This design was run with modified .lib files in place of the original ASAP7 PDK's. Gate delays, capacitances and power were changed (see the excerpt below), so these are not the results of the original ASAP7. The PDK's .lef, .gds and wire RC files are unchanged.

<file path="src/rtl/icache_responder.sv">
// Direct-mapped, one-word-per-frame instruction cache. It answers datapath fetches
// combinationally on a hit and refills misses from the memory controller.
module icache_responder #(
  parameter int SETS   = 16,
  parameter int WORD_W = 32
) (
  input  logic              CLK,
  input  logic              nRST,
  input  logic              imemREN,
  input  logic [WORD_W-1:0] imemaddr,
  output logic              ihit,
  output logic [WORD_W-1:0] imemload,
  input  logic              flush,
  output logic              iREN,
  output logic [WORD_W-1:0] iaddr,
  input  logic              iwait,
  input  logic [WORD_W-1:0] iload,
  output logic [31:0]       hit_cnt,
  output logic [31:0]       miss_cnt
);

  localparam int IDX_W = $clog2(SETS);
  localparam int TAG_W = WORD_W - IDX_W - 2;

  typedef enum logic {IDLE, FETCH} state_e;

  state_e            state_q, state_d;
  logic [SETS-1:0]   valid_q, valid_d;
  logic [TAG_W-1:0]  tag_q  [SETS];
  logic [TAG_W-1:0]  tag_d  [SETS];
  logic [WORD_W-1:0] data_q [SETS];
  logic [WORD_W-1:0] data_d [SETS];
  logic [WORD_W-1:0] miss_addr_q, miss_addr_d;
  logic [31:0]       hit_cnt_q, hit_cnt_d;
  logic [31:0]       miss_cnt_q, miss_cnt_d;

  logic [IDX_W-1:0]  req_idx, miss_idx;
  logic [TAG_W-1:0]  req_tag, miss_tag;
  logic              hit;

  function automatic logic [31:0] sat_inc(input logic [31:0] v);
    return (v == 32'hFFFF_FFFF) ? v : v + 32'd1;
  endfunction

  assign req_idx  = imemaddr[IDX_W+1:2];
  assign req_tag  = imemaddr[WORD_W-1:IDX_W+2];
  assign miss_idx = miss_addr_q[IDX_W+1:2];
  assign miss_tag = miss_addr_q[WORD_W-1:IDX_W+2];

  always_comb begin
    state_d     = state_q;
    valid_d     = valid_q;
    tag_d       = tag_q;
    data_d      = data_q;
    miss_addr_d = miss_addr_q;
    hit_cnt_d   = hit_cnt_q;
    miss_cnt_d  = miss_cnt_q;
    hit         = 1'b0;
    ihit        = 1'b0;
    imemload    = '0;
    iREN        = 1'b0;
    iaddr       = '0;

    case (state_q)
      IDLE: begin
        // A flush cycle never reports a hit, even for a frame that is still valid.
        hit  = imemREN & ~flush & valid_q[req_idx] & (tag_q[req_idx] == req_tag);
        ihit = hit;
        if (hit) begin
          imemload  = data_q[req_idx];
          hit_cnt_d = sat_inc(hit_cnt_q);
        end
        if (flush) valid_d = '0;
        if (imemREN && !hit) begin
          // Byte-offset bits are masked, the refill is always word aligned.
          miss_addr_d = {imemaddr[WORD_W-1:2], imemaddr[1:0] & 2'b00};
          miss_cnt_d  = sat_inc(miss_cnt_q);
          state_d     = FETCH;
        end
      end
      FETCH: begin
        iREN  = 1'b1;
        iaddr = miss_addr_q;
        if (flush) valid_d = '0;
        // The refill completes into the latched frame even if the fetch was squashed;
        // a concurrent flush loses to the fill for that one frame.
        if (!iwait) begin
          valid_d[miss_idx] = 1'b1;
          tag_d[miss_idx]   = miss_tag;
          data_d[miss_idx]  = iload;
          state_d           = IDLE;
        end
      end
      default: state_d = IDLE;
    endcase
  end

  always_ff @(posedge CLK or negedge nRST) begin
    if (!nRST) begin
      state_q     <= IDLE;
      valid_q     <= '0;
      miss_addr_q <= '0;
      hit_cnt_q   <= '0;
      miss_cnt_q  <= '0;
    end else begin
      state_q     <= state_d;
      valid_q     <= valid_d;
      miss_addr_q <= miss_addr_d;
      hit_cnt_q   <= hit_cnt_d;
      miss_cnt_q  <= miss_cnt_d;
    end
  end

  // Tag and data storage carry no reset; the valid bits alone qualify them.
  always_ff @(posedge CLK) begin
    tag_q  <= tag_d;
    data_q <= data_d;
  end

  assign hit_cnt  = hit_cnt_q;
  assign miss_cnt = miss_cnt_q;

endmodule

</file>
<file path="config.mk">
export PLATFORM = asap7
export DESIGN_NAME = icache_responder
export DESIGN_NICKNAME = d
export VERILOG_FILES = /design/src/rtl/icache_responder.sv
export SDC_FILE = /design/constraint.sdc
export NUM_CORES = 1
export LEC_CHECK = 0
export ABC_CLOCK_PERIOD_IN_PS = 660
export BC_NLDM_LIB_FILES = /design/modified/asap7sc7p5t_AO_RVT_FF_nldm_211120.lib /design/modified/asap7sc7p5t_INVBUF_RVT_FF_nldm_220122.lib /design/modified/asap7sc7p5t_OA_RVT_FF_nldm_211120.lib /design/modified/asap7sc7p5t_SIMPLE_RVT_FF_nldm_211120.lib /design/modified/asap7sc7p5t_SEQ_RVT_FF_nldm_220123.lib
export BUFFER_PORTS_ARGS = -buffer_cell BUFx2_ASAP7_75t_R
export CELL_PAD_IN_SITES_DETAIL_PLACEMENT = 1
export CELL_PAD_IN_SITES_GLOBAL_PLACEMENT = 1
export CORE_MARGIN = 1
export CORE_UTILIZATION = 30
export CORNER = BC
export DETAILED_ROUTE_END_ITERATION = 12
export PLACE_DENSITY_LB_ADDON = 0.1
export SYNTH_ARGS = -nofsm -noshare
export SYNTH_HDL_FRONTEND = slang
export SYNTH_SLANG_ARGS = --single-unit
export TNS_END_PERCENT = 50
</file>
<file path="constraint.sdc">
# times in ps, capacitances in fF
create_clock -name CLK -period 660 [get_ports CLK]
set_input_delay 99 -clock CLK [delete_from_list [all_inputs] [get_ports CLK]]
set_output_delay 99 -clock CLK [all_outputs]
set_load 5 [all_outputs]
</file>
<file path="asap7_excerpts/config.mk">
# Some lines of asap7/config.mk
# The design's config.mk overrides what is set with ?=.
export DONT_USE_CELLS          = *x1p*_ASAP7* *xp*_ASAP7*
export DONT_USE_CELLS          += SDF* ICG*
export MIN_ROUTING_LAYER       ?= M2
export MIN_CLK_ROUTING_LAYER   ?= M4
export MAX_ROUTING_LAYER       ?= M7
</file>
<file path="asap7_excerpts/tech.lef">
# Some lines of asap7/lef/asap7_tech_1x_201209.lef
LAYER M1
  TYPE ROUTING ;
  DIRECTION VERTICAL ;
  PITCH 0.036 ;
  WIDTH 0.018 ;
END M1
LAYER M2
  TYPE ROUTING ;
  DIRECTION HORIZONTAL ;
  WIDTH 0.018 ;
  PITCH 0.045 0.036 ;
END M2
LAYER M3
  TYPE ROUTING ;
  DIRECTION VERTICAL ;
  PITCH 0.036 ;
  WIDTH 0.018 ;
END M3
LAYER M4
  TYPE ROUTING ;
  DIRECTION HORIZONTAL ;
  PITCH 0.048 ;
  WIDTH 0.024 ;
END M4
LAYER M5
  TYPE ROUTING ;
  DIRECTION VERTICAL ;
  PITCH 0.048 ;
  WIDTH 0.024 ;
END M5
LAYER M6
  TYPE ROUTING ;
  DIRECTION HORIZONTAL ;
  PITCH 0.064 ;
  WIDTH 0.032 ;
END M6
LAYER M7
  TYPE ROUTING ;
  DIRECTION VERTICAL ;
  PITCH 0.064 ;
  WIDTH 0.032 ;
  TYPE ROUTING ;
  DIRECTION VERTICAL ;
END M7
# Some lines of asap7/lef/asap7sc7p5t_28_R_1x_220121a.lef
SITE asap7sc7p5t
  CLASS CORE ;
  SIZE 0.054 BY 0.270 ;
END asap7sc7p5t
</file>
<file path="asap7_excerpts/setRC.tcl">
# Some lines of asap7/setRC.tcl
# kohm/um and fF/um, for estimates until the routed wires are extracted.
set_layer_rc -layer M2 -resistance 4.62311E-02 -capacitance 1.84542E-01
set_layer_rc -layer M3 -resistance 3.63251E-02 -capacitance 1.53955E-01
set_layer_rc -layer M4 -resistance 2.03083E-02 -capacitance 1.89434E-01
set_layer_rc -layer M5 -resistance 1.93005E-02 -capacitance 1.71593E-01
set_layer_rc -layer M6 -resistance 1.18619E-02 -capacitance 1.76146E-01
set_layer_rc -layer M7 -resistance 1.25311E-02 -capacitance 1.47030E-01
set_wire_rc -signal -resistance 3.23151E-02 -capacitance 1.73323E-01
set_wire_rc -clock -resistance 5.13971E-02 -capacitance 1.44549E-01
</file>
<file path="asap7_excerpts/modified/cells.lib">
/* Modified .lib (not the original ASAP7 values) */
/* An excerpt, not the whole library; the values are the modified ones that the flow read. It holds,
   for a selection of cell families, the type with the most instances after synthesis of run 1. Some
   cells of the worst setup path after layout of run 1 are included. Delay tables are given for some
   arcs of that path, cut to the rows and columns near its slews and loads. Of an arc's conditions,
   only those that set its delay on the path are kept. The other tables are samples, cut to their
   first index points. All files have the units and conditions of the first. Everything else is left
   out. */
/* /design/modified/asap7sc7p5t_AO_RVT_FF_nldm_211120.lib (modified) */
library (asap7sc7p5t_AO_RVT_FF_nldm_211120) {
  delay_model : table_lookup;
  capacitive_load_unit (1,ff);
  leakage_power_unit : "1pW";
  time_unit : "1ps";
  voltage_unit : "1V";
  input_threshold_pct_fall : 50;
  input_threshold_pct_rise : 50;
  nom_voltage : 0.77;
  output_threshold_pct_fall : 50;
  output_threshold_pct_rise : 50;
  slew_lower_threshold_pct_fall : 10;
  slew_lower_threshold_pct_rise : 10;
  slew_upper_threshold_pct_fall : 90;
  slew_upper_threshold_pct_rise : 90;
  lu_table_template (delay_template_7x7_x1) {
    variable_1 : input_net_transition;
    variable_2 : total_output_net_capacitance;
  }
  power_lut_template (power_template_7x7_x1) {
    variable_1 : input_transition_time;
    variable_2 : total_output_net_capacitance;
  }
  cell (AO21x1_ASAP7_75t_R) {
    area : 0.08748;
    leakage_power () {
      value : 87.7562;
    }
    pin (Y) {
      direction : output;
      function : "(A1 * A2) + (B)";
      internal_power () {
        related_pin : "B";
        when : "(!A1 * !A2)";
        rise_power (power_template_7x7_x1) {
          index_1 ("5, 10");
          index_2 ("0.72, 1.44, 2.88");
          values ( \
            "0.115844, 0.121293, 0.12602", \
            "0.110281, 0.114766, 0.119658" \
          );
        }
      }
    }
    pin (A1) {
      direction : input;
      capacitance : 0.471206;
    }
    pin (A2) {
      direction : input;
      capacitance : 0.481971;
    }
    pin (B) {
      direction : input;
      capacitance : 0.482192;
    }
  }
  cell (AO32x1_ASAP7_75t_R) {
    area : 0.11664;
    pin (Y) {
      direction : output;
      function : "(A1 * A2 * A3) + (B1 * B2)";
      timing () {
        related_pin : "B2";
        timing_sense : positive_unate;
        timing_type : combinational;
        when : "(A1 * A2 * !A3 * B1)";
        cell_fall (delay_template_7x7_x1) {
          index_1 ("20, 40, 80, 160");
          index_2 ("0.72, 1.44");
          values ( \
            "33.9211, 37.2016", \
            "41.7249, 45.0006", \
            "52.8522, 56.3413", \
            "68.6003, 72.4519" \
          );
        }
      }
    }
    pin (A1) {
      direction : input;
      capacitance : 0.422509;
    }
    pin (A2) {
      direction : input;
      capacitance : 0.357;
    }
    pin (A3) {
      direction : input;
      capacitance : 0.39326;
    }
    pin (B1) {
      direction : input;
      capacitance : 0.369291;
    }
    pin (B2) {
      direction : input;
      capacitance : 0.336748;
    }
  }
}
/* /design/modified/asap7sc7p5t_INVBUF_RVT_FF_nldm_220122.lib (modified) */
library (asap7sc7p5t_INVBUF_RVT_FF_nldm_211120) {
  lu_table_template (delay_template_7x7_x1) {
    variable_1 : input_net_transition;
    variable_2 : total_output_net_capacitance;
  }
  cell (BUFx2_ASAP7_75t_R) {
    area : 0.0729;
    leakage_power () {
      value : 114.812;
    }
    pin (Y) {
      direction : output;
      function : "A";
    }
    pin (A) {
      direction : input;
      capacitance : 0.403929;
    }
  }
  cell (BUFx3_ASAP7_75t_R) {
    area : 0.08748;
    pin (Y) {
      direction : output;
      function : "A";
      timing () {
        related_pin : "A";
        timing_sense : positive_unate;
        timing_type : combinational;
        cell_rise (delay_template_7x7_x1) {
          index_1 ("5, 10, 20, 40, 80");
          index_2 ("5.76, 11.52, 23.04");
          values ( \
            "22.3125, 29.6468, 43.8368", \
            "24.3769, 31.7007, 45.8926", \
            "28.1443, 35.4087, 49.6053", \
            "33.2035, 40.5953, 54.729", \
            "39.8391, 47.2591, 61.4776" \
          );
        }
      }
    }
    pin (A) {
      direction : input;
      capacitance : 0.485459;
    }
  }
  cell (INVx1_ASAP7_75t_R) {
    area : 0.04374;
    leakage_power () {
      value : 60.0138;
    }
    pin (Y) {
      direction : output;
      function : "!A";
    }
    pin (A) {
      direction : input;
      capacitance : 0.656367;
    }
  }
  cell (INVx4_ASAP7_75t_R) {
    area : 0.08748;
    pin (Y) {
      direction : output;
      function : "!A";
      timing () {
        related_pin : "A";
        timing_sense : negative_unate;
        timing_type : combinational;
        cell_fall (delay_template_7x7_x1) {
          index_1 ("20, 40, 80");
          index_2 ("23.04, 46.08");
          values ( \
            "25.0484, 40.8042", \
            "32.1122, 48.4461", \
            "41.8387, 62.6102" \
          );
        }
      }
    }
    pin (A) {
      direction : input;
      capacitance : 2.48957;
    }
  }
}
/* /design/modified/asap7sc7p5t_OA_RVT_FF_nldm_211120.lib (modified) */
library (asap7sc7p5t_OA_RVT_FF_nldm_211120) {
  lu_table_template (delay_template_7x7_x1) {
    variable_1 : input_net_transition;
    variable_2 : total_output_net_capacitance;
  }
  cell (OA211x2_ASAP7_75t_R) {
    area : 0.11664;
    leakage_power () {
      value : 97.7843;
    }
    pin (Y) {
      direction : output;
      function : "(A1 * B * C) + (A2 * B * C)";
    }
    pin (A1) {
      direction : input;
      capacitance : 0.508696;
    }
    pin (A2) {
      direction : input;
      capacitance : 0.536194;
    }
    pin (B) {
      direction : input;
      capacitance : 0.410796;
    }
    pin (C) {
      direction : input;
      capacitance : 0.420425;
    }
  }
  cell (OA21x2_ASAP7_75t_R) {
    area : 0.10206;
    pin (Y) {
      direction : output;
      function : "(A1 * B) + (A2 * B)";
      timing () {
        related_pin : "A1";
        timing_sense : positive_unate;
        timing_type : combinational;
        cell_fall (delay_template_7x7_x1) {
          index_1 ("10, 20, 40");
          index_2 ("2.88, 5.76");
          values ( \
            "17.045, 20.465", \
            "18.8638, 22.2589", \
            "21.8157, 25.3179" \
          );
        }
      }
    }
    pin (A1) {
      direction : input;
      capacitance : 0.581256;
    }
    pin (A2) {
      direction : input;
      capacitance : 0.609581;
    }
    pin (B) {
      direction : input;
      capacitance : 0.598142;
    }
  }
}
/* /design/modified/asap7sc7p5t_SIMPLE_RVT_FF_nldm_211120.lib (modified) */
library (asap7sc7p5t_SIMPLE_RVT_FF_nldm_250407) {
  lu_table_template (delay_template_7x7) {
    variable_1 : input_net_transition;
    variable_2 : total_output_net_capacitance;
  }
  power_lut_template (power_template_7x7) {
    variable_1 : input_transition_time;
    variable_2 : total_output_net_capacitance;
  }
  cell (AND3x1_ASAP7_75t_R) {
    area : 0.08748;
    cell_leakage_power : 68.3512;
    leakage_power () {
      value : 68.3512;
    }
    pin (Y) {
      direction : output;
      function : "(A * B * C)";
      timing () {
        related_pin : "C";
        timing_sense : positive_unate;
        timing_type : combinational;
        cell_rise (delay_template_7x7) {
          index_1 ("5, 10");
          index_2 ("0.72, 1.44, 2.88, 5.76");
          values ( \
            "14.7356, 16.9759, 20.8047, 27.684", \
            "15.3114, 17.5477, 21.3787, 28.2514" \
          );
        }
      }
    }
    pin (A) {
      direction : input;
      capacitance : 0.535724;
    }
    pin (B) {
      direction : input;
      capacitance : 0.502207;
    }
    pin (C) {
      direction : input;
      capacitance : 0.529242;
    }
  }
  cell (NAND2x1_ASAP7_75t_R) {
    area : 0.08748;
    cell_leakage_power : 120.488;
    leakage_power () {
      value : 120.488;
    }
    pin (Y) {
      direction : output;
      function : "(!A) + (!B)";
      timing () {
        related_pin : "A";
        timing_sense : negative_unate;
        timing_type : combinational;
        cell_rise (delay_template_7x7) {
          index_1 ("5, 10");
          index_2 ("0.72, 1.44");
          values ( \
            "7.21209, 9.0742", \
            "8.7364, 10.6096" \
          );
        }
      }
      internal_power () {
        related_pin : "B";
        rise_power (power_template_7x7) {
          index_1 ("5, 10");
          index_2 ("0.72, 1.44");
          values ( \
            "0.414387, 0.453059", \
            "0.377946, 0.411498" \
          );
        }
      }
    }
    pin (A) {
      direction : input;
      capacitance : 0.755286;
    }
    pin (B) {
      direction : input;
      capacitance : 0.756385;
    }
  }
  cell (NOR2x1_ASAP7_75t_R) {
    area : 0.08748;
    cell_leakage_power : 88.9934;
    leakage_power () {
      value : 88.9934;
    }
    pin (Y) {
      direction : output;
      function : "(!A * !B)";
      timing () {
        related_pin : "B";
        timing_sense : negative_unate;
        timing_type : combinational;
        cell_rise (delay_template_7x7) {
          index_1 ("5, 10, 20");
          index_2 ("0.72, 1.44");
          values ( \
            "6.92873, 9.20504", \
            "8.52687, 10.9389", \
            "10.5777, 13.8069" \
          );
        }
      }
    }
    pin (A) {
      direction : input;
      capacitance : 0.827974;
    }
    pin (B) {
      direction : input;
      capacitance : 0.839184;
    }
  }
  cell (OR3x1_ASAP7_75t_R) {
    area : 0.08748;
    cell_leakage_power : 67.7102;
    leakage_power () {
      value : 67.7102;
    }
    pin (Y) {
      direction : output;
      function : "(A) + (B) + (C)";
      timing () {
        related_pin : "A";
        timing_sense : positive_unate;
        timing_type : combinational;
        cell_rise (delay_template_7x7) {
          index_1 ("5, 10, 20");
          index_2 ("0.72, 1.44, 2.88");
          values ( \
            "13.8799, 16.7719, 22.1925", \
            "15.8352, 18.7308, 24.1618", \
            "18.5059, 21.4433, 26.9486" \
          );
        }
      }
    }
    pin (A) {
      direction : input;
      capacitance : 0.483734;
    }
    pin (B) {
      direction : input;
      capacitance : 0.453758;
    }
    pin (C) {
      direction : input;
      capacitance : 0.478238;
    }
  }
  cell (TIEHIx1_ASAP7_75t_R) {
    area : 0.04374;
    cell_leakage_power : 1.50483;
    leakage_power () {
      value : 1.50483;
    }
    pin (H) {
      direction : output;
      function : "1";
    }
  }
  cell (XNOR2x2_ASAP7_75t_R) {
    area : 0.16038;
    cell_leakage_power : 263.964;
    leakage_power () {
      value : 263.964;
    }
    pin (Y) {
      direction : output;
      function : "(A * B) + (!A * !B)";
      timing () {
        related_pin : "B";
        timing_sense : non_unate;
        timing_type : combinational;
        cell_rise (delay_template_7x7) {
          index_1 ("10, 20");
          index_2 ("1.44, 2.88");
          values ( \
            "25.2277, 27.8564", \
            "28.2835, 30.9105" \
          );
        }
      }
    }
    pin (A) {
      direction : input;
      capacitance : 0.779213;
    }
    pin (B) {
      direction : input;
      capacitance : 0.730325;
    }
  }
}
/* /design/modified/asap7sc7p5t_SEQ_RVT_FF_nldm_220123.lib (modified) */
library (asap7sc7p5t_SEQ_RVT_FF_nldm_220123) {
  lu_table_template (delay_template_7x7) {
    variable_1 : input_net_transition;
    variable_2 : total_output_net_capacitance;
  }
  power_lut_template (passive_power_template_7x1) {
    variable_1 : input_transition_time;
  }
  cell (DFFHQNx1_ASAP7_75t_R) {
    area : 0.2916;
    leakage_power () {
      value : 256.187;
    }
    pin (QN) {
      direction : output;
      function : "IQN";
      timing () {
        related_pin : "CLK";
        timing_sense : non_unate;
        timing_type : rising_edge;
        cell_rise (delay_template_7x7) {
          index_1 ("5, 10");
          index_2 ("0.72, 1.44, 2.88");
          values ( \
            "30.717, 33.7484, 38.7049", \
            "32.1483, 35.1436, 40.1057" \
          );
        }
      }
    }
    pin (CLK) {
      direction : input;
      capacitance : 0.344527;
      internal_power () {
        when : "(!D * !QN)";
        fall_power (passive_power_template_7x1) {
          index_1 ("5, 10, 20");
          values ( \
            "0.868626, 0.861615, 0.855374" \
          );
        }
      }
    }
    pin (D) {
      direction : input;
      capacitance : 0.410091;
    }
    ff (IQN,IQNN) {
      clocked_on : "CLK";
      next_state : "!D";
    }
  }
}
</file>
(results with the modified .lib)
The excerpt's cells in the synthesized netlist of run 1
instances and area
  cell type                      number  area (µm²)
  DFFHQNx1                       928     270.605
  AO21x1                         828     72.433
  NAND2x1                        611     53.450
  BUFx2                          560     40.824
  INVx1                          515     22.526
  OA211x2                        404     47.123
  OA21x2                         402     41.028
  NOR2x1                         383     33.505
  AND3x1                         313     27.381
  OR3x1                          193     16.884
  XNOR2x2                        47      7.538
  AO32x1                         11      1.283
  BUFx3                          5       0.437
  TIEHIx1                        1       0.044
  types not in the excerpt (24)  579     93.122
  all cells                      5780    728.184

Cell delays on the worst setup path of the routed design of run 1
Loads are pin plus wire capacitance. Wire resistance can move a delay away from a plain table lookup.

start of the path
  path type = input to output
  arrival at the input port = 99.0 ps

arc by arc
  cell type  pins     edge in and out  input wire delay (ps)  input slew (ps)  fanout  output load (fF)  cell delay (ps)
  BUFx3      A -> Y   rise -> rise     0.0                    0.1              16      19.66             30.6
  INVx4      A -> Y   rise -> fall     13.2                   75.6             24      25.36             37.7
  AND2x2     A -> Y   fall -> fall     3.8                    64.1             22      24.04             44.7
  AO32x1     B2 -> Y  fall -> fall     10.9                   68.5             1       0.71              49.6
  OA21x2     A1 -> Y  fall -> fall     0.1                    13.0             3       4.13              18.5
  NOR2x1     B -> Y   fall -> rise     1.3                    14.6             1       0.85              10.0
  XNOR2x2    B -> Y   rise -> rise     0.1                    12.4             1       0.65              24.5
  AND3x1     C -> Y   rise -> rise     0.0                    7.9              1       1.69              17.8
  AND5x1     E -> Y   rise -> rise     0.4                    13.1             1       0.64              25.9
  AND4x1     B -> Y   rise -> rise     0.0                    10.6             4       8.18              35.4
  BUFx3      A -> Y   rise -> rise     4.6                    52.8             14      16.05             40.0
  OA21x2     B -> Y   rise -> rise     16.4                   73.2             1       1.73              21.1
  BUFx2      A -> Y   rise -> rise     0.4                    9.1              1       5.32              27.1

end of the path
  arrival time = 533.8 ps
  data required time = 561.0 ps
  setup slack = 27.2 ps

(results with the modified .lib)
==> results of run 1 <==
## cells in the final DEF, fill, tap and decap left out, types with 14 or more instances in the layout
cell	count
AND2x2	147
OA211x2	404
OR3x1	190
AO21x1	828
NOR2x1	381
BUFx24	68
BUFx6f	35
BUFx3	74
INVx1	511
BUFx2	204
TIEHIx1	111
DFFHQNx1	928
NAND2x1	605
OAI21x1	29
AND4x1	33
OR2x2	22
OA21x2	402
DFFASRHQNx1	111
AND5x1	14
AND3x1	311
AOI21x1	112
OR4x1	25
XNOR2x2	47
## cells by family (layout without fill, tap and decap cells)
logic type,Yosys count,count (layout),synth area share [%]
xor+xnor,49,49,1.08
compound gates,1828,1828,25.3
simple gates,1778,1778,21.8
flops,1039,1039,42.9
other cells,2,113,0.0120
buf+inv,1084,946,8.84
## flip-flops by register name (all words and copies together) (netlist names)
name / cells
state_q: 1
data_q: 512
miss_cnt: 32
hit_cnt: 32
tag_q: 416
valid_q: 16
miss_addr_q: 30
## worst paths after layout
kind                                   endpoint  cells after the start   startpoint
worst max-delay path                imemload[9]                     13  imemaddr[3]
worst min-delay path                    state_q                      2        iwait
worst max register to register     miss_cnt[19]                     10  miss_cnt[0]
min in group asynchronous           hit_cnt[21]                      1         nRST
worst min register to register        tag_q[29]                      1    tag_q[29]
max in group asynchronous       miss_addr_q[26]                      2         nRST
## critical path, cell delays in order
cell and delay (ps):
BUFx3 31, INVx4 38, AND2x2 45, AO32x1 50, OA21x2 18, NOR2x1 10, XNOR2x2 25, AND3x1 18
AND5x1 26, AND4x1 35, BUFx3 40, OA21x2 21, BUFx2 27
## power groups by stage
stage / clock, mW / sequential (mW) / combinational (mW)
2_1_floorplan: 0 / 5.60 / 2.90
3_3_place_gp: 0 / 5.67 / 3.14
3_5_place_dp: 0 / 5.67 / 3.16
4_1_cts: 2.39 / 5.57 / 3.18
5_1_grt: 2.46 / 5.62 / 3.33
6_report: 2.35 / 5.56 / 3.17
## cell type report
class	count	area (um^2)
fillers	13000	1650
multi-input cells	3655	352
flip-flops and latches	1039	313
clock buffers	119	39.0
repair buffers	300	25.7
inverters	515	22.6
well taps	456	13.3
tie cells	113	4.94
clock inverters	12	0.816
## repair_timing
action,CTS,global route
gates resized for setup,0,1
setup endpoints to repair,0,8
setup buffers,0,0
## through the flow
stage	power, mW	utilization (%)	setup WS (ps)
finish	11.1	31.9	27.2
CTS	11.1	31.9	17.8
floorplan	8.50	-	98.7
global placement	8.82	30.2	21.2
global route	11.4	31.9	3.85
detailed placement	8.84	30.2	17.6
## per-layer routing
layer,routed length [um],vias to the layer above
M1,-,19100
M2,10100,30800
M3,10800,1728
M4,968,280
M5,471,0
M6,0,0
M7,0,-
==> flow_metrics.env, run 1 <==
export IMPL_grt_busiest_layer="M2"
export IMPL_critPathCaptureType="primary output"
export IMPL_antennaDiodeCount=0
export IMPL_port_buffers=194
export IMPL_finalMaxSlewViolations=0
export IMPL_grt_max_degree=121
export IMPL_netSwitchingFraction_pct=21.5
export IMPL_timing_fmax_mhz=1580
export IMPL_outcome="finished clean"
export IMPL_antenna_left=0
export IMPL_rows=182
export IMPL_cts_buffers=73
export IMPL_area_growth_synth_to_final_pct=5.85
export IMPL_fin_crit_ps=633
export IMPL_combPwrFrac_pct=28.6
export IMPL_instances_no_fill=6209
export IMPL_clockBufferDepth=3
export IMPL_m4_usage_pct=1.31
export IMPL_die_w_um=51.3
export IMPL_skew_ps=10.2
export IMPL_synth_commonest_cells="DFFHQNx1 (928), AO21x1 (828), NAND2x1 (611)"
export IMPL_syn_cell_area_um2=728
export IMPL_htreeDepth=3
export IMPL_clockRootBuffer="BUFx16f"
export IMPL_cts_hold_buf=0
export IMPL_grt_pass1_vias=46200
export IMPL_crit_required_ps=561
export IMPL_ir_drop_uv=3920
export IMPL_p_seq_share_pct=50.2
export IMPL_drt_first_pass_iters=4
export IMPL_use_m2_pct=24.7
export IMPL_power_density_nw_per_um2=14400
export IMPL_cts_sinks=1039
export IMPL_dieArea_um2=2630
export IMPL_use_m3_pct=20.5
export IMPL_hold_viol=0
export IMPL_grt_use_total_pct=9.93
export IMPL_hp_class="primary input to flop"
export IMPL_synthCells=5780
export IMPL_rsz0062_at_grt="false"
export IMPL_placed_cell_area_um2=731
export IMPL_synth_top_area_share_pct=37.2
export IMPL_max_cap_violations=0
export IMPL_grt_pass1_wl_mm=31.2
export IMPL_crit_path_max_fanout=24
export IMPL_hold_ws_ps=24.0
export IMPL_num_vias=51900
export IMPL_worst_r2r_setup_slack_ps=166
export IMPL_die_y_um=51.3
export IMPL_synth_area_top_cells="DFFHQNx1 (37%), AO21x1 (9.9%), NAND2x1 (7.3%), OA211x2 (6.5%), DFFASRHQNx1 (5.8%)"
export IMPL_leakage_nw=675
export IMPL_totalWireLength_mm=22.4
export IMPL_hpwl_mm=12.7
export IMPL_vias_per_cell=8.36
export IMPL_yosysMostFrequentCell="DFFHQNx1"
export IMPL_syn_avg_cell_area_um2=0.126
export IMPL_clk_latency_ps=102
export IMPL_drc_errors=0
export IMPL_ys_seq_area_share_pct=42.9
export IMPL_drive_gt1_share_pct=26.0
export IMPL_synth_largest_area_cell="DFFHQNx1"
export IMPL_crit_arrival_ps=534
export IMPL_finish_instance_area_um2=771
export IMPL_cp_start_kind="primary input"
export IMPL_p_switching_mw=2.39
export IMPL_clk_pin_slew_ps=14
export IMPL_relSlewSlack_pct=13.6
export IMPL_grt_ovfl_total=0
export IMPL_ys_flop_type="DFFHQNx1"
export IMPL_first_iter_violations=1097
export IMPL_pin_count=199
export IMPL_place_gp_congestion=0.540
export IMPL_dp_cells=6078
export IMPL_pwr_share_clk_pct=21.2
export IMPL_tns_ps=0
export IMPL_cts_tree="done"
export IMPL_start_util_pct=30.1
export IMPL_wl_per_cell_um=3.60
export IMPL_crit_type="primary input to primary output"
export IMPL_core_um2=2420
export IMPL_finalCritPeriodShare_pct=95.9
export IMPL_ys_ff_latch=1039
export IMPL_ys_warn_count=1
export IMPL_synth_cell_types=38
export IMPL_p_int_mw=8.70
export IMPL_finish_net_count=5766
export IMPL_setup_viol=0
export IMPL_synthArstFlopShare_pct=10.7
export IMPL_worst_pin_slew_ps=276
No activity file was read; power rests on OpenSTA's default activity.
==> run 2, diff against run 1 <==
--- a/config.mk
+++ b/config.mk
@@ -13,6 +13,8 @@
 export CORE_MARGIN = 1
 export CORE_UTILIZATION = 30
 export CORNER = BC
+export CTS_BUF_LIST = BUFx4_ASAP7_75t_R BUFx8_ASAP7_75t_R
+export CTS_CLUSTER_DIAMETER = 15
 export DETAILED_ROUTE_END_ITERATION = 12
 export PLACE_DENSITY_LB_ADDON = 0.1
 export SYNTH_ARGS = -nofsm -noshare
(results with the modified .lib)
==> flow_metrics.env, run 2 (synthesis results as in run 1) <==
export IMPL_outcome="finished clean"
export IMPL_finish_net_count=5848
export IMPL_hp_class="primary input to flop"
export IMPL_htreeDepth=4
export IMPL_crit_required_ps=561
export IMPL_grt_ovfl_total=0
export IMPL_dr_wl_m3_mm=10.8
export IMPL_ir_drop_uv=2630
export IMPL_grt_use_total_pct=10.0
export IMPL_power_density_nw_per_um2=14100
export IMPL_hpwl_mm=12.7
export IMPL_rows=182
export IMPL_crit_start="imemaddr[3]"
export IMPL_skew_ps=8.41
export IMPL_rsz0062_at_grt="false"
export IMPL_wl_per_cell_um=3.54
export IMPL_clockRootBuffer="BUFx8"
export IMPL_critPathCaptureType="primary output"
export IMPL_first_iter_violations=1114
export IMPL_crit_type="primary input to primary output"
export IMPL_worst_pin_slew_ps=283
export IMPL_rr_startpoint="miss_cnt[0]"
export IMPL_wl_m2_mm=10.0
export IMPL_dieArea_um2=2630
export IMPL_drive_gt1_share_pct=27.7
export IMPL_cts_sinks=1039
export IMPL_max_cap_violations=0
export IMPL_final_common_cell="DFFHQNx1"
export IMPL_timing_fmax_mhz=1560
export IMPL_netSwitchingFraction_pct=21.9
export IMPL_leakage_nw=668
export IMPL_antennaDiodeCount=0
export IMPL_crit_arrival_ps=541
export IMPL_antenna_left=0
export IMPL_grt_pass1_vias=47100
export IMPL_post_place_ws_ps=17.6
export IMPL_drc_errors=0
export IMPL_largest_reg_flops=512
export IMPL_critPathCapture="imemload[5]"
export IMPL_hold_ws_ps=26.8
export IMPL_grt_max_degree=121
export IMPL_core_um2=2420
export IMPL_clockBufferDepth=3
export IMPL_crit_path_max_fanout=24
export IMPL_port_buffers=194
export IMPL_cts_buffers=153
export IMPL_cp_start_kind="primary input"
export IMPL_top_register="data_q"
export IMPL_setup_viol=0
export IMPL_postCtsSetupBuffers=0
export IMPL_cts_tree="done"
export IMPL_totalWireLength_mm=22.5
export IMPL_p_switching_mw=2.40
export IMPL_start_util_pct=30.1
export IMPL_drt_first_pass_iters=4
export IMPL_fin_crit_ps=640
export IMPL_top_regs="data_q: 512 flops, tag_q: 416 flops"
export IMPL_combPwrFrac_pct=29.0
export IMPL_clk_pin_slew_ps=13
export IMPL_dr_wl_m4_mm=1.07
export IMPL_num_vias=52500
export IMPL_pin_count=199
export IMPL_clk_latency_ps=112
export IMPL_area_growth_synth_to_final_pct=6.12
export IMPL_placed_cell_area_um2=731
export IMPL_place_gp_congestion=0.540
export IMPL_finish_instance_area_um2=773
export IMPL_vias_per_cell=8.25
export IMPL_finalMaxSlewViolations=0
export IMPL_relSlewSlack_pct=11.6
export IMPL_worst_r2r_setup_slack_ps=170
export IMPL_final_cell_mix="DFFHQNx1 (928), AO21x1 (828), NAND2x1 (605), INVx1 (516), OA211x2 (404)"
export IMPL_grt_pass1_wl_mm=31.4
export IMPL_setup_ws_ps=19.7
export IMPL_die_w_um=51.3
export IMPL_tns_ps=0
export IMPL_r2r_worst_path_cells=10
export IMPL_p_int_mw=8.53
export IMPL_finalCritPeriodShare_pct=97.0
export IMPL_r2r_end="miss_cnt[19]"
export IMPL_pwr_share_clk_pct=20.0
export IMPL_die_y_um=51.3
export IMPL_p_seq_share_pct=51.0
export IMPL_hold_viol=0
-- run 2: through the flow --
stage	total power, mW	util [%]	cells
floorplan	8.50	-	5891
global placement	8.82	30.2	6078
detailed placement	8.84	30.2	6078
CTS	11.0	32.0	6358
global route	11.3	32.0	6358
finish	10.9	32.0	6358
-- run 2: metal layers --
metal | vias up | track usage [%] | part of all wire, %
M4 | 412 | 1.66 | 4.8
M6 | 0 | 0 | 0
M2 | 30900 | 24.6 | 45
M7 | - | 0 | 0
M5 | 0 | 1.95 | 2.5
M3 | 1843 | 20.5 | 48
M1 | 19300 | - | -
-- run 2: worst max-delay path: stages --
cell     delay, ps
BUFx3           31
INVx4           38
AND2x2          44
AO32x1          51
OA21x2          19
NOR2x1          10
XNOR2x2         25
AND3x1          18
AND5x1          26
AND4x1          36
BUFx3           41
OA21x2          21
BUFx2           26
-- run 2: how the worst min path moves through the flow --
stage                startpoint  slack [ps]          end  cells past startpoint
global route          iload[30]          12  data_q[190]                      2
finish                iload[30]          27  data_q[190]                      2
floorplan            valid_q[7]          32   valid_q[7]                      1
CTS                   iload[30]           8  data_q[190]                      2
detailed placement    tag_q[51]          33    tag_q[51]                      1
global placement    valid_q[13]          33  valid_q[13]                      1
-- run 2: power by group through the flow --
stage / registers, mW / logic (mW) / clock network [mW]
after floorplan: 5.60 / 2.90 / 0
after global placement: 5.67 / 3.14 / 0
after detailed placement: 5.67 / 3.16 / 0
after CTS: 5.58 / 3.18 / 2.22
after global routing: 5.63 / 3.33 / 2.31
final: 5.57 / 3.17 / 2.19
-- run 2: layout make-up --
class | count | area, um^2
fillers | 13200 | 1640
clock inverters | 20 | 1.30
clock buffers | 258 | 40.4
multi-input cells | 3655 | 352
tie cells | 113 | 4.94
inverters | 515 | 22.6
well taps | 456 | 13.3
flip-flops and latches | 1039 | 313
repair buffers | 302 | 25.9
-- run 2: repair_timing --
item / CTS / global route
hold buffers: 2 / 0
endpoints found under the hold margin: 4 / 0
resized for setup: 0 / 1
setup endpoints to repair: 0 / 8
==> run 3, diff against run 2 <==
--- a/config.mk
+++ b/config.mk
@@ -11,7 +11,7 @@
 export CELL_PAD_IN_SITES_DETAIL_PLACEMENT = 1
 export CELL_PAD_IN_SITES_GLOBAL_PLACEMENT = 1
 export CORE_MARGIN = 1
-export CORE_UTILIZATION = 30
+export CORE_UTILIZATION = 37
 export CORNER = BC
 export CTS_BUF_LIST = BUFx4_ASAP7_75t_R BUFx8_ASAP7_75t_R
 export CTS_CLUSTER_DIAMETER = 15
(results with the modified .lib)
==> flow_metrics.env, run 3 (synthesis results as in run 1) <==
export IMPL_htreeDepth=4
export IMPL_cts_sinks=1039
export IMPL_timing_fmax_mhz=1580
export IMPL_antennaDiodeCount=0
export IMPL_place_gp_congestion=0.540
export IMPL_dieArea_um2=2150
export IMPL_cts_buffers=150
export IMPL_crit_type="primary input to primary output"
export IMPL_r2r_worst_path_cells=10
export IMPL_finalMaxSlewViolations=0
export IMPL_top_register="data_q"
export IMPL_grt_pass1_wl_mm=29.8
export IMPL_crit_path_max_fanout=34
export IMPL_drive_gt1_share_pct=27.5
export IMPL_grt_pass1_vias=47500
export IMPL_hold_viol=0
export IMPL_rsz0062_at_grt="false"
export IMPL_start_util_pct=37.1
export IMPL_port_buffers=194
export IMPL_totalWireLength_mm=21.0
export IMPL_cp_num_cells=13
export IMPL_clk_latency_ps=111
export IMPL_outcome="finished clean"
export IMPL_worst_r2r_setup_slack_ps=176
export IMPL_area_growth_synth_to_final_pct=5.51
export IMPL_cp_common_cell="AND4x1"
export IMPL_setup_viol=0
export IMPL_core_um2=1960
export IMPL_relSlewSlack_pct=19.1
export IMPL_fin_crit_ps=631
export IMPL_finish_net_count=5836
export IMPL_crit_path_max_incr_delay_ps=43
export IMPL_tns_ps=0
export IMPL_worst_pin_slew_ps=259
export IMPL_die_w_um=46.4
export IMPL_finalCritPeriodShare_pct=95.6
export IMPL_crit_start="imemaddr[4]"
export IMPL_r2r_end="miss_cnt[19]"
export IMPL_clockRootBuffer="BUFx8"
export IMPL_cts_tree="done"
export IMPL_die_y_um=46.4
export IMPL_cp_start_kind="primary input"
export IMPL_slowest_stage="AND2x2"
export IMPL_drt_first_pass_iters=4
export IMPL_cts_resized=0
export IMPL_hp_class="primary input to flop"
export IMPL_drc_errors=0
export IMPL_top_regs="data_q: 512 flops, tag_q: 416 flops"
export IMPL_grt_use_total_pct=11.4
export IMPL_max_cap_violations=0
export IMPL_leakage_nw=665
export IMPL_wl_per_cell_um=3.33
export IMPL_clk_pin_slew_ps=13
export IMPL_clockBufferDepth=3
export IMPL_skew_ps=7.69
export IMPL_final_cell_mix="DFFHQNx1 (928), AO21x1 (828), NAND2x1 (605), INVx1 (514), OA211x2 (404)"
export IMPL_largest_reg_flops=512
export IMPL_crit_family="simple AND/OR/NAND/NOR gates"
export IMPL_critPathCapture="imemload[11]"
export IMPL_vias_per_cell=8.36
export IMPL_pin_count=199
export IMPL_instances_no_fill=6291
export IMPL_num_vias=52600
export IMPL_first_iter_violations=1014
export IMPL_rr_startpoint="miss_cnt[0]"
export IMPL_dp_cells=6025
export IMPL_grt_ovfl_total=0
export IMPL_cp_cell_sequence="BUFx8 > INVx3 > AND2x2 > AO22x1 > OR4x1 > NAND2x1 > XNOR2x2 > AND4x1 > AND5x1 > AND4x1 > BUFx6f > OA21x2 > BUFx2"
export IMPL_grt_max_degree=144
export IMPL_critPathCaptureType="primary output"
export IMPL_worstPathBufferInverterCount=4
export IMPL_rows=164
export IMPL_ir_drop_uv=2540
export IMPL_power_density_nw_per_um2=14100
export IMPL_crit_arrival_ps=532
export IMPL_hpwl_mm=11.8
export IMPL_antenna_left=0
export IMPL_final_common_cell="DFFHQNx1"
export IMPL_crit_required_ps=561
## run 3: final cells by class
| cell class | instances | area, um^2 |
|---|---|---|
| fill | 11800 | 1190 |
| clock inverter | 19 | 1.15 |
| multi-input combinational | 3655 | 352 |
| timing repair buffer | 293 | 24.8 |
| sequential | 1039 | 313 |
| tap | 411 | 12.0 |
| clock buffer | 246 | 38.5 |
| tie | 113 | 4.94 |
| inverter | 515 | 22.6 |
## run 3: per-layer routing
metal / vias up / wire length [um] / GRT usage (%)
M6: 2 / 0 / 0
M4: 421 / 1180 / 1.97
M5: 2 / 503 / 2.13
M3: 2105 / 10200 / 23.5
M2: 30800 / 9060 / 27.6
M7: - / 6 / 0
M1: 19300 / - / -
## run 3: timing repair
action | CTS | global route
setup buffers | 0 | 0
endpoints found under the hold margin | 1 | 0
hold buffers | 1 | 0
## run 3: report_power, final
group	switching, mW	internal (mW)	leakage (nW)
clock	0.712	1.38	44.4
sequential	0.533	5.04	257
combinational	1.12	2.04	363
## run 3: per-stage QoR
step                cell area [um^2]  worst slack [ps]  util [%]  hold slack [ps]  power [mW]
global placement                 729              54.5      37.1             33.2        8.80
finish                           768              29.0      39.1             23.5        10.8
floorplan                        733              98.7         -             32.1        8.50
CTS                              768              50.6      39.1             6.70        10.9
global route                     768              21.9      39.1             10.7        11.2
detailed placement               729              49.9      37.1             33.5        8.82
## run 3: how the worst min path moves through the flow
stage	start	cells past startpoint	endpoint	slack, ps
2_1_floorplan	valid_q[7]	1	valid_q[7]	32
3_3_place_gp	tag_q[29]	1	tag_q[29]	33
3_5_place_dp	tag_q[29]	1	tag_q[29]	33
4_1_cts	flush	2	valid_q[13]	7
5_1_grt	flush	2	valid_q[13]	11
6_report	flush	2	valid_q[13]	24
